==> src/rtl/pll_lock_seq.sv <==
// PLL power-up / lock sequencer with retry, lock-stability qualification and dynamic divider reconfiguration.
// Optional macro PLL_AUTO_RELOCK_EN: lock loss in READY relocks instead of latching FAIL.
module pll_lock_seq #(
  parameter int          PWD_CYCLES   = 10,
  parameter int          RST_CYCLES   = 10,
  parameter int          LOCK_TIMEOUT = 100000,
  parameter int          LOCK_STABLE  = 64,
  parameter int          MAX_RETRY    = 3,
  parameter logic [9:0]  ODIV_INIT    = 10'd100,
  parameter logic [9:0]  DUTY_INIT    = 10'd100
) (
  input  logic       clk,
  input  logic       rst_n,
  input  logic       pll_lock,
  input  logic       cfg_req,
  input  logic [9:0] cfg_odiv,
  input  logic [9:0] cfg_duty,
  output logic       cfg_ack,
  output logic       pll_pwd,
  output logic       pll_rst,
  output logic [9:0] dyn_odiv0,
  output logic [9:0] dyn_duty0,
  output logic       clk_ready,
  output logic       busy,
  output logic       err,
  output logic [1:0] retry_cnt
);

  localparam logic [2:0] S_PWD       = 3'd0;
  localparam logic [2:0] S_RST       = 3'd1;
  localparam logic [2:0] S_WAIT_LOCK = 3'd2;
  localparam logic [2:0] S_STABLE    = 3'd3;
  localparam logic [2:0] S_READY     = 3'd4;
  localparam logic [2:0] S_FAIL      = 3'd5;

  // One shared counter serves every timed state, so it is sized for the longest interval.
  localparam int MAX_A   = (PWD_CYCLES > RST_CYCLES) ? PWD_CYCLES : RST_CYCLES;
  localparam int MAX_B   = (LOCK_TIMEOUT > LOCK_STABLE) ? LOCK_TIMEOUT : LOCK_STABLE;
  localparam int CNT_MAX = (MAX_A > MAX_B) ? MAX_A : MAX_B;
  localparam int CW      = $clog2(CNT_MAX + 1);

  logic [2:0]    state;
  logic [CW-1:0] cnt;
  logic          lock_meta;
  logic          lock_s;
  logic [2:0]    retry_inc;

  assign retry_inc = {1'b0, retry_cnt} + 3'd1;

  function automatic logic [9:0] nz(input logic [9:0] v);
    return (v == 10'd0) ? 10'd1 : v;
  endfunction

  always_ff @(posedge clk or negedge rst_n) begin
    if (!rst_n) begin
      lock_meta <= 1'b0;
      lock_s    <= 1'b0;
    end else begin
      lock_meta <= pll_lock;
      lock_s    <= lock_meta;
    end
  end

  // NOTE: every register here is sequential state, so only non-blocking assignments are used;
  // blocking ones would let later statements see same-edge values and break the pipeline.
  always_ff @(posedge clk or negedge rst_n) begin
    if (!rst_n) begin
      state     <= S_PWD;
      cnt       <= '0;
      pll_pwd   <= 1'b1;
      pll_rst   <= 1'b1;
      dyn_odiv0 <= ODIV_INIT;
      dyn_duty0 <= DUTY_INIT;
      cfg_ack   <= 1'b0;
      clk_ready <= 1'b0;
      busy      <= 1'b1;
      err       <= 1'b0;
      retry_cnt <= 2'd0;
    end else begin
      cfg_ack <= 1'b0;
      case (state)
        S_PWD: begin
          if (cnt == CW'(PWD_CYCLES - 1)) begin
            state   <= S_RST;
            cnt     <= '0;
            pll_pwd <= 1'b0;
          end else begin
            cnt <= cnt + 1'b1;
          end
        end
        S_RST: begin
          if (cnt == CW'(RST_CYCLES - 1)) begin
            state   <= S_WAIT_LOCK;
            cnt     <= '0;
            pll_rst <= 1'b0;
          end else begin
            cnt <= cnt + 1'b1;
          end
        end
        S_WAIT_LOCK: begin
          // The cycle that detects lock already counts as the first stable cycle.
          if (lock_s) begin
            if (LOCK_STABLE <= 1) begin
              state     <= S_READY;
              clk_ready <= 1'b1;
              busy      <= 1'b0;
              retry_cnt <= 2'd0;
            end else begin
              state <= S_STABLE;
              cnt   <= CW'(1);
            end
          end else if (cnt == CW'(LOCK_TIMEOUT - 1)) begin
            retry_cnt <= retry_inc[1:0];
            pll_rst   <= 1'b1;
            cnt       <= '0;
            if (retry_inc == 3'(MAX_RETRY)) begin
              state <= S_FAIL;
              err   <= 1'b1;
              busy  <= 1'b0;
            end else begin
              state <= S_RST;
            end
          end else begin
            cnt <= cnt + 1'b1;
          end
        end
        S_STABLE: begin
          if (!lock_s) begin
            state <= S_WAIT_LOCK;
            cnt   <= '0;
          end else if (cnt == CW'(LOCK_STABLE - 1)) begin
            state     <= S_READY;
            cnt       <= '0;
            clk_ready <= 1'b1;
            busy      <= 1'b0;
            retry_cnt <= 2'd0;
          end else begin
            cnt <= cnt + 1'b1;
          end
        end
        S_READY: begin
          // Lock loss wins over a simultaneous request; the request simply stays pending.
          if (!lock_s) begin
            clk_ready <= 1'b0;
            pll_rst   <= 1'b1;
            cnt       <= '0;
`ifdef PLL_AUTO_RELOCK_EN
            state     <= S_RST;
            busy      <= 1'b1;
            retry_cnt <= 2'd0;
`else
            state     <= S_FAIL;
            err       <= 1'b1;
`endif
          end else if (cfg_req) begin
            state     <= S_RST;
            cnt       <= '0;
            dyn_odiv0 <= nz(cfg_odiv);
            dyn_duty0 <= nz(cfg_duty);
            cfg_ack   <= 1'b1;
            clk_ready <= 1'b0;
            busy      <= 1'b1;
            pll_rst   <= 1'b1;
          end
        end
        S_FAIL: begin
          pll_rst   <= 1'b1;
          pll_pwd   <= 1'b0;
          clk_ready <= 1'b0;
          busy      <= 1'b0;
          err       <= 1'b1;
        end
        default: begin
          state <= S_FAIL;
          err   <= 1'b1;
        end
      endcase
    end
  end

endmodule

==> config.mk <==
export PLATFORM = asap7
export DESIGN_NAME = pll_lock_seq
export DESIGN_NICKNAME = d
export VERILOG_FILES = /design/src/rtl/pll_lock_seq.sv
export SDC_FILE = /design/constraint.sdc
export NUM_CORES = 1
export LEC_CHECK = 0
export BUFFER_PORTS_ARGS = -buffer_cell BUFx2_ASAP7_75t_R
export CAP_MARGIN = 20
export CORE_MARGIN = 1.2
export CORE_UTILIZATION = 52
export CORNER = BC
export CTS_CLUSTER_DIAMETER = 5
export DETAILED_ROUTE_END_ITERATION = 16
export GPL_ROUTABILITY_DRIVEN = 0
export MAX_ROUTING_LAYER = M5
export PLACE_DENSITY = 0.89
export SLEW_MARGIN = 20
export SYNTH_ARGS = -nofsm -noshare
export SYNTH_HDL_FRONTEND = slang
export SYNTH_SLANG_ARGS = --single-unit
==> constraint.sdc <==
# times in ps, capacitances in fF
create_clock -name clk -period 251 [get_ports clk]
set_clock_uncertainty 15 [all_clocks]
set_input_delay 25.1 -clock clk [delete_from_list [all_inputs] [get_ports clk]]
set_output_delay 25.1 -clock clk [all_outputs]
set_load 0.5 [all_outputs]
======== Yosys cells after proc, flatten, opt, wreduce, memory -nomap -nowiden ========
Index checks and enable logic that the tools add are counted.
storage, ports and cells
  register bits ........................... 50
  bits of input ports ..................... 24
  output and inout port bits .............. 28
  logic and storage cells ................. 111
cells by class
  add/sub/neg operators ................... 2
  equal/unequal tests ..................... 22
  mux-type cells .......................... 52
  bitwise gates (word level) .............. 2
  reductions and logical operators ........ 20
operators with widths
  operator                                              number
  two-way mux 17 bit                                    7
  one-hot mux 17 bit (4 select lines)                   1
  two-way mux 3 bit                                     9
  two-way mux 1 bit                                     22
  logical NOT 10 bit                                    2
  two-way mux 10 bit                                    2
  inequality test 2 bit, second input constant          10
  one-hot mux 3 bit (6 select lines)                    1
  adder 17 x 1 -> 17 bit, second input constant         1
  equality test 17 bit, second input constant           1
  equality test 17 x 4 -> 1 bit, second input constant  1
  equality test 17 x 6 -> 1 bit, second input constant  1
  AND reduction 5 bit                                   3
  nonzero test 4 bit                                    3
  equality test 3 x 2 -> 1 bit, second input constant   3
  inequality test 3 bit, second input constant          3
  two-way mux 2 bit                                     4
  one-hot mux 1 bit (4 select lines)                    2
  AND reduction 8 bit                                   1
  equality test 3 bit, second input constant            2
  one-hot mux 1 bit (3 select lines)                    2
  AND reduction 6 bit                                   1
  one-hot mux 2 bit (2 select lines)                    1
  AND reduction 2 bit                                   2
  other kinds (11)                                      13

======== Logic depth before layout (Yosys ltp) ========
Gate-level depths: netlist of run 1.
  depth after elaboration ................. 6
  depth in mapped cells ................... 8

======== Worst setup path before layout of run 1 ========
No wires, ideal clock.
  kind .................................... reg2reg
  start ................................... register cnt[4]
  end ..................................... register state[2]
  setup time .............................. 14.6 ps
  data arrival time ....................... 234.2 ps
  data required time ...................... 221.4 ps
  slack ................................... -12.7 ps
  stages on the path, launching flop included .. 9
  buffers on the path ..................... 2
  clock period less this slack ............ 263.7 ps
  cell sequence ........................... DFFASRHQNx1 -> OR5x1 -> BUFx6f -> OR2x6 -> AO33x2 -> OR3x2 -> BUFx6f -> AO221x1 -> INVx2
on the way
  word-level cells in the longest chain between the ends .. 3
  elaborated cells on any way between the ends .. 8
RTL lines
  what                                                                      line  source
  start: declaration                                                        43    logic [CW-1:0] cnt;
  start signal: assignment                                                  88    cnt <= cnt + 1'b1;
  start signal: assignment                                                  97    cnt <= cnt + 1'b1;
  start signal: assignment                                                  124   cnt <= cnt + 1'b1;
  equality test 17 x 6 -> 1 bit, or another cell as far along               131   end else if (cnt == CW'(LOCK_STABLE - 1)) begin
  inequality test 3 bit (no line) or inequality test 2 bit (tied branches)  --
  AND reduction 6 bit (no line) *                                           --
  end signal: assignment                                                    129   state <= S_WAIT_LOCK;
  end signal: assignment                                                    132   state <= S_READY;
  end signal: assignment                                                    152   state <= S_FAIL;
  end: declaration                                                          42    logic [2:0] state;
Every way passes the cells marked *; elsewhere a longest branch is shown, timed or not.
A chain may end at the register's enable or synchronous reset.

======== Final worst setup path of run 1 ========
  start ................................... register cnt[1]
  end ..................................... register cnt[14]
on the way
  word-level cells in the longest chain between the ends .. 4
  elaborated cells on any way between the ends .. 10
RTL lines
  what                                                  line      source
  adder 17 x 1 -> 17 bit, or another cell as far along  --
  two-way mux 17 bit (on tied branches)                 112, 131
  two-way mux 17 bit (on tied branches)                 102, 128
  one-hot mux 17 bit (4 select lines) *                 81        case (state)
Marked as above.

==> flow_summary.ini, run 1 <==
[outcome]
status = finished, violations left
violations = setup timing

[hold_path]
worstHoldPathType = input pin to flop

[synthesis]
synth_top_area_frac = 0.462
post-synth-top-count-cell = INVx1_ASAP7_75t_R
mean_area_per_synthesized_cell_um2 = 0.136
syn_area_um2 = 41.1
main_synth_ff_type = DFFASRHQNx1_ASAP7_75t_R
ys_warn_count = 1
synthDominantAreaCellType = DFFASRHQNx1_ASAP7_75t_R
synth.yosys.seq_area_share = 0.462
synth.top_cells.by_count = INVx1_ASAP7_75t_R, DFFASRHQNx1_ASAP7_75t_R, AO21x1_ASAP7_75t_R, AND2x2_ASAP7_75t_R, AND3x1_ASAP7_75t_R
post_synth_num_cell_types = 39
synthCells = 302
async_set_or_reset_register_ratio_after_synthesis = 1.00
postSynthRegisterBits = 50
synthTopCellsByArea = DFFASRHQNx1_ASAP7_75t_R, AO21x1_ASAP7_75t_R, AND2x2_ASAP7_75t_R

[finish]
fin_area_um2 = 55.2
postLayoutCoreUtil = 0.725
final_cell_count_no_fill = 543
insertedDiodeCount = 0
final_net_count = 502
areaGrowthSynthToFinish_pct = 34.4
post_route_cells_drive_above_1_share = 0.424

[global_route]
via_count_of_the_first_global_routing_pass = 3140
grt_max_degree = 22
wire_length_of_the_first_global_routing_pass_um = 1460
grt.overflow.total = 0
grt_use_total = 0.114

[worst_setup_path]
crit_top_cell = OR3x1_ASAP7_75t_R
crit_path_cell_trace = OR5x1 > BUFx3 > OR4x2 > OR3x1 > OR3x1 > XOR2x2 > AND2x2
timing.critical_path.arrival_ps = 266
cp-start-kind = flop
worst-setup-path-type = flop to flop
critPathRequiredTime_ps = 266
cp_max_fo = 3
crit_slowest_cell = DFFASRHQNx1_ASAP7_75t_R
crit_path_end_kind = flop
critical-path-max-stage-delay_ps = 48

[clocking]
cts_num_sinks = 50
cts_root_buf = BUFx2_ASAP7_75t_R
clkTransAtPathRegs_ps = 38
clock_tree.htree_level_count = 2
cts_tree = built
clock_latency_on_the_worst_skew_pair_ps = 43
cts-root-to-sink-buffers = 2
cts-buffers-inserted = 5

[routing]
dr_total_vias = 3504
drt-initial-drc-count = 93
final_antenna_net_count = 0
route.m3.wl_um = 489
post_route_drc = 0
drt_pre_antenna_iters = 4
routedWlPerCell_um = 1.75
finalWirelength_um = 949
m4_wirelength_um = 120
route.detailed.vias_per_inst = 6.45
m2_length_um = 317

[floorplanning]
floorplan.die.height_um = 11.3
starting_utilization_of_the_core_area = 0.540
placementRows = 32
io-pin-count = 52
placeableCoreArea_um2 = 76.0
design.die.area_um2 = 127
fp.dieW_um = 11.3

[sta]
final.setup.worst_slack_ps = -0.495
timing.max_slew.rel_slack = 0.795
drv_slew = 0
hold_viol_final = 0
timing_worst_slew_pin_value_ps = 65.7
timing.final.setup_violations = 1
post-route-min-period_ps = 251
rsz_0062_raised_after_global_routing = yes
peak_clock_frequency_supported_by_timing_mhz = 3980
whs_ps = 0.489
timing.final.crit_share = 1.00

[placement]
placed_cells = 485
detailedPlace.worstSlack_ps = -9.44
detailed_place.area_um2 = 50.4
dp_hpwl_um = 623
numPortBuffers = 51

[power_and_ir_drop]
power.ir.vdd_worst_uv = 3100
power.static_leakage_nw = 34.2
p_per_area_nw_per_um2 = 6890

[run]
max_cap_viols = 0
-- sequential cells by signal (all words and copies together) (netlist names), 2 cells and up --
signal	cells
cnt	17
dyn_duty0	10
dyn_odiv0	10
state	3
retry_cnt	2
-- report_power, final --
| group | switching [mW] | internal, mW | leakage [nW] |
|---|---|---|---|
| logic | 0.0230 | 0.0185 | 28.5 |
| clock network | 0.102 | 0.0607 | 0.576 |
| registers | 0.00105 | 0.175 | 5.19 |
-- cell usage in the layout, fill, tap and decap left out, types with 4 or more instances in the layout --
cell type,n
BUFx2_ASAP7_75t_R,96
INVx1_ASAP7_75t_R,51
DFFASRHQNx1_ASAP7_75t_R,50
TIEHIx1_ASAP7_75t_R,50
BUFx3_ASAP7_75t_R,36
AO21x1_ASAP7_75t_R,35
AND2x2_ASAP7_75t_R,26
AND3x1_ASAP7_75t_R,19
OR3x1_ASAP7_75t_R,14
OR4x1_ASAP7_75t_R,13
NAND2x1_ASAP7_75t_R,11
AO21x2_ASAP7_75t_R,8
NOR2x1_ASAP7_75t_R,7
OAI21x1_ASAP7_75t_R,7
BUFx6f_ASAP7_75t_R,6
OR3x2_ASAP7_75t_R,5
AND4x1_ASAP7_75t_R,4
OR2x2_ASAP7_75t_R,4
AOI21x1_ASAP7_75t_R,4
-- area by class of cell --
| type | instances | area (um^2) |
|---|---|---|
| inverter | 52 | 2.29 |
| clock inverter | 2 | 0.175 |
| tie | 50 | 2.19 |
| clock buffer | 6 | 0.598 |
| multi-input combinational | 186 | 18.4 |
| tap | 64 | 1.87 |
| fill | 305 | 20.9 |
| sequential | 50 | 19.0 |
| timing repair buffer | 133 | 10.7 |
-- repair_timing --
action                                  4_1_cts  5_1_grt
gates resized for setup                       0        3
pin swaps                                     9       11
hold buffers                                 31        9
endpoints found under the hold margin        49        9
setup buffers                                 5        6
endpoints found under the setup margin       12       20
-- through the flow --
step / setup TNS (ps) / power, mW
2_1_floorplan: -44.2 / 0.191
3_3_place_gp: -13.6 / 0.208
3_5_place_dp: -24.2 / 0.208
4_1_cts: -5.94 / 0.376
5_1_grt: -13.3 / 0.390
6_report: -0.495 / 0.380
-- per-layer routing --
metal	global-route usage	share of wire	up-vias
M1	-	-	1316
M2	0.195	0.33	1872
M3	0.186	0.52	294
M4	0.0212	0.13	22
M5	0.0210	0.022	0
M6	-	0	0
M7	-	0	-
-- kinds of logic after synthesis --
kind of cell / after synthesis / synth area share
AOI/OAI and AO/OA: 65 / 0.161
and+or+nand+nor: 117 / 0.272
buffers and inverters: 65 / 0.0895
DFF: 50 / 0.462
xor gates and xnor gates: 4 / 0.0156
other: 1 / 0.00107
-- final timing paths --
path                                             to  cells past startpoint           startpoint  slack (ps)
max reg2reg                     cnt[14]$_DFFE_PN0P_                      7   cnt[1]$_DFFE_PN0P_        -0.5
min reg2reg                        lock_s$_DFF_PN0_                      1  lock_meta$_DFF_PN0_          17
min                        dyn_duty0[2]$_DFFE_PN1P_                      4          cfg_duty[2]         0.5
min in group asynchronous  dyn_odiv0[5]$_DFFE_PN1P_                      4                rst_n           6
max                             cnt[14]$_DFFE_PN0P_                      7   cnt[1]$_DFFE_PN0P_        -0.5
max in group asynchronous        cnt[3]$_DFFE_PN0P_                      5                rst_n         155
-- critical path, delay by kind of cell (launching register included) --
family,cells,cell delay (ps)
flip-flops,1,48
buffers and inverters,1,19
AND/OR/NAND/NOR,5,133
XOR/XNOR,1,25
(Power assumes the default switching activity.)
==> run 2: changes to the inputs <==
- SKIP_CTS_REPAIR_TIMING: unset -> 1
==> flow_summary.ini, run 2 (synthesis results as in run 1) <==
[floorplanning]
floorplan.die.height_um = 11.3
starting_utilization_of_the_core_area = 0.540
design.die.area_um2 = 127
placementRows = 32
io-pin-count = 52
fp.dieW_um = 11.3
placeableCoreArea_um2 = 76.0

[global_route]
via_count_of_the_first_global_routing_pass = 2907
wire_length_of_the_first_global_routing_pass_um = 1320
grt_use_total = 0.101
grt.overflow.total = 0
grt_max_degree = 30

[hold_path]
hold_path_end = busy$_DFFE_PN1P_
worst_hold_start = cfg_req
whs_path_depth = 4
worstHoldPathType = input pin to flop

[worst_setup_path]
crit_path_cell_trace = OR5x1 > BUFx3 > OR4x2 > OR4x1 > OR3x1 > XOR2x2 > AND2x2
worst-setup-path-type = flop to flop
worst-r2r-cell-count = 7
critPathRequiredTime_ps = 265
critical_path.reg2reg.startpoint = cnt[1]$_DFFE_PN0P_
timing.critical_path.arrival_ps = 274
critical_path.top_delay_family = simple AND/OR/NAND/NOR gates
cp_max_fo = 5
crit_slowest_cell = DFFASRHQNx1_ASAP7_75t_R
worst_r2r_endpoint = cnt[15]$_DFFE_PN0P_
cp-start-kind = flop
critical-path-max-stage-delay_ps = 56
cp.buffers_inverters = 1
worst-r2r-setup-slack_ps = -9
crit_path_end_kind = flop

[power_and_ir_drop]
power_switching_share = 0.330
cellInternalPower_mw = 0.255
power_frac_comb = 0.111
p_per_area_nw_per_um2 = 6910
power.ir.vdd_worst_uv = 3070
power.sequential.fraction = 0.463
p_clk_frac = 0.426
power.switching_mw = 0.125
power.static_leakage_nw = 33.6

[clocking]
clock_latency_on_the_worst_skew_pair_ps = 43
cts_num_sinks = 50
cts-root-to-sink-buffers = 2
cts_root_buf = BUFx2_ASAP7_75t_R
clkTransAtPathRegs_ps = 37
cts_tree = built
clock_tree.htree_level_count = 2
cts-buffers-inserted = 5

[routing]
dr_total_vias = 3534
drt_pre_antenna_iters = 3
finalWirelength_um = 943
drt-initial-drc-count = 89
final_antenna_net_count = 0
routedWlPerCell_um = 1.75
route.detailed.vias_per_inst = 6.56
post_route_drc = 0

[sta]
hold_viol_final = 1
post-route-min-period_ps = 260
peak_clock_frequency_supported_by_timing_mhz = 3850
timing.max_slew.rel_slack = 0.798
timing.final.crit_share = 1.03
timing_worst_slew_pin_value_ps = 64.6
whs_ps = -0.173
final.setup.worst_slack_ps = -8.66
timing.final.setup_violations = 6
rsz_0062_raised_after_global_routing = yes
drv_slew = 0

[finish]
final_common_cell = BUFx2_ASAP7_75t_R
final_net_count = 498
postLayoutCoreUtil = 0.724
post_route_cells_drive_above_1_share = 0.421
areaGrowthSynthToFinish_pct = 34.0
largest_register_ffs = 17
max_flop_register = cnt
layout.cells.most_common_list = BUFx2_ASAP7_75t_R, INVx1_ASAP7_75t_R, DFFASRHQNx1_ASAP7_75t_R, TIEHIx1_ASAP7_75t_R, AO21x1_ASAP7_75t_R
insertedDiodeCount = 0
reg_top3 = cnt: 17 flops, dyn_duty0: 10 flops, dyn_odiv0: 10 flops

[placement]
dp_hpwl_um = 623
numPortBuffers = 51

[outcome]
violations = hold timing, setup timing
status = finished, violations left

[run]
max_cap_viols = 0
## run 2: changes by cell type in the layout (fill, tap and decap cells not counted), sizes merged
cell	previous run	this run
BUF	139	135
## run 2: worst min-delay path: stages
cell and delay, ps:
BUFx2_ASAP7_75t_R 15, AND3x1_ASAP7_75t_R 14, INVx1_ASAP7_75t_R 13, OAI21x1_ASAP7_75t_R 7
## run 2: how the worst max path moves through the flow
| stage | start | endpoint | slack, ps | cells after the start |
|---|---|---|---|---|
| final | cnt[1]$_DFFE_PN0P_ | cnt[15]$_DFFE_PN0P_ | -9 | 7 |
| after global routing | cnt[1]$_DFFE_PN0P_ | cnt[15]$_DFFE_PN0P_ | -15 | 7 |
| after CTS | cnt[1]$_DFFE_PN0P_ | cnt[14]$_DFFE_PN0P_ | -15 | 7 |
| after detailed placement | cnt[3]$_DFFE_PN0P_ | cnt[15]$_DFFE_PN0P_ | -9 | 7 |
| after global placement | cnt[3]$_DFFE_PN0P_ | cnt[15]$_DFFE_PN0P_ | -7 | 7 |
| after floorplan | cnt[3]$_DFFE_PN0P_ | state[2]$_DFFE_PN0P_ | -11 | 8 |
## run 2: power groups by stage
stage | logic [mW] | registers (mW) | clock network [mW]
after detailed placement | 0.0265 | 0.182 | 0
after floorplan | 0.0103 | 0.181 | 0
after global placement | 0.0263 | 0.182 | 0
after CTS | 0.0266 | 0.176 | 0.163
final | 0.0423 | 0.176 | 0.162
after global routing | 0.0446 | 0.176 | 0.169
## run 2: cell type report
class,count,area (um^2)
clock inverters,2,0.175
repair buffers,129,10.3
fillers,310,21.0
multi-input cells,186,18.6
clock buffers,6,0.598
tie cells,50,2.19
flip-flops and latches,50,19.0
inverters,52,2.29
well taps,64,1.87
## run 2: layer usage
metal / GRT usage / vias to the layer above / wire length (um)
M4: 0.0193 / 30 / 110
M6: - / 0 / 0
M1: - / 1308 / -
M3: 0.160 / 300 / 489
M5: 0.0176 / 0 / 25
M7: - / - / 0
M2: 0.182 / 1896 / 317
## run 2: per-stage QoR
stage                     worst slack [ps]  total power [mW]  area [um^2]  instances  setup TNS, ps
after global routing                 -15.1             0.390         55.0        539          -76.0
final                                -8.66             0.380         55.0        539          -26.7
after floorplan                      -10.9             0.191         43.2        351          -44.2
after CTS                            -14.8             0.365         51.2        493          -62.4
after detailed placement             -9.44             0.208         50.4        485          -24.2
after global placement               -7.04             0.208         50.4        485          -13.6
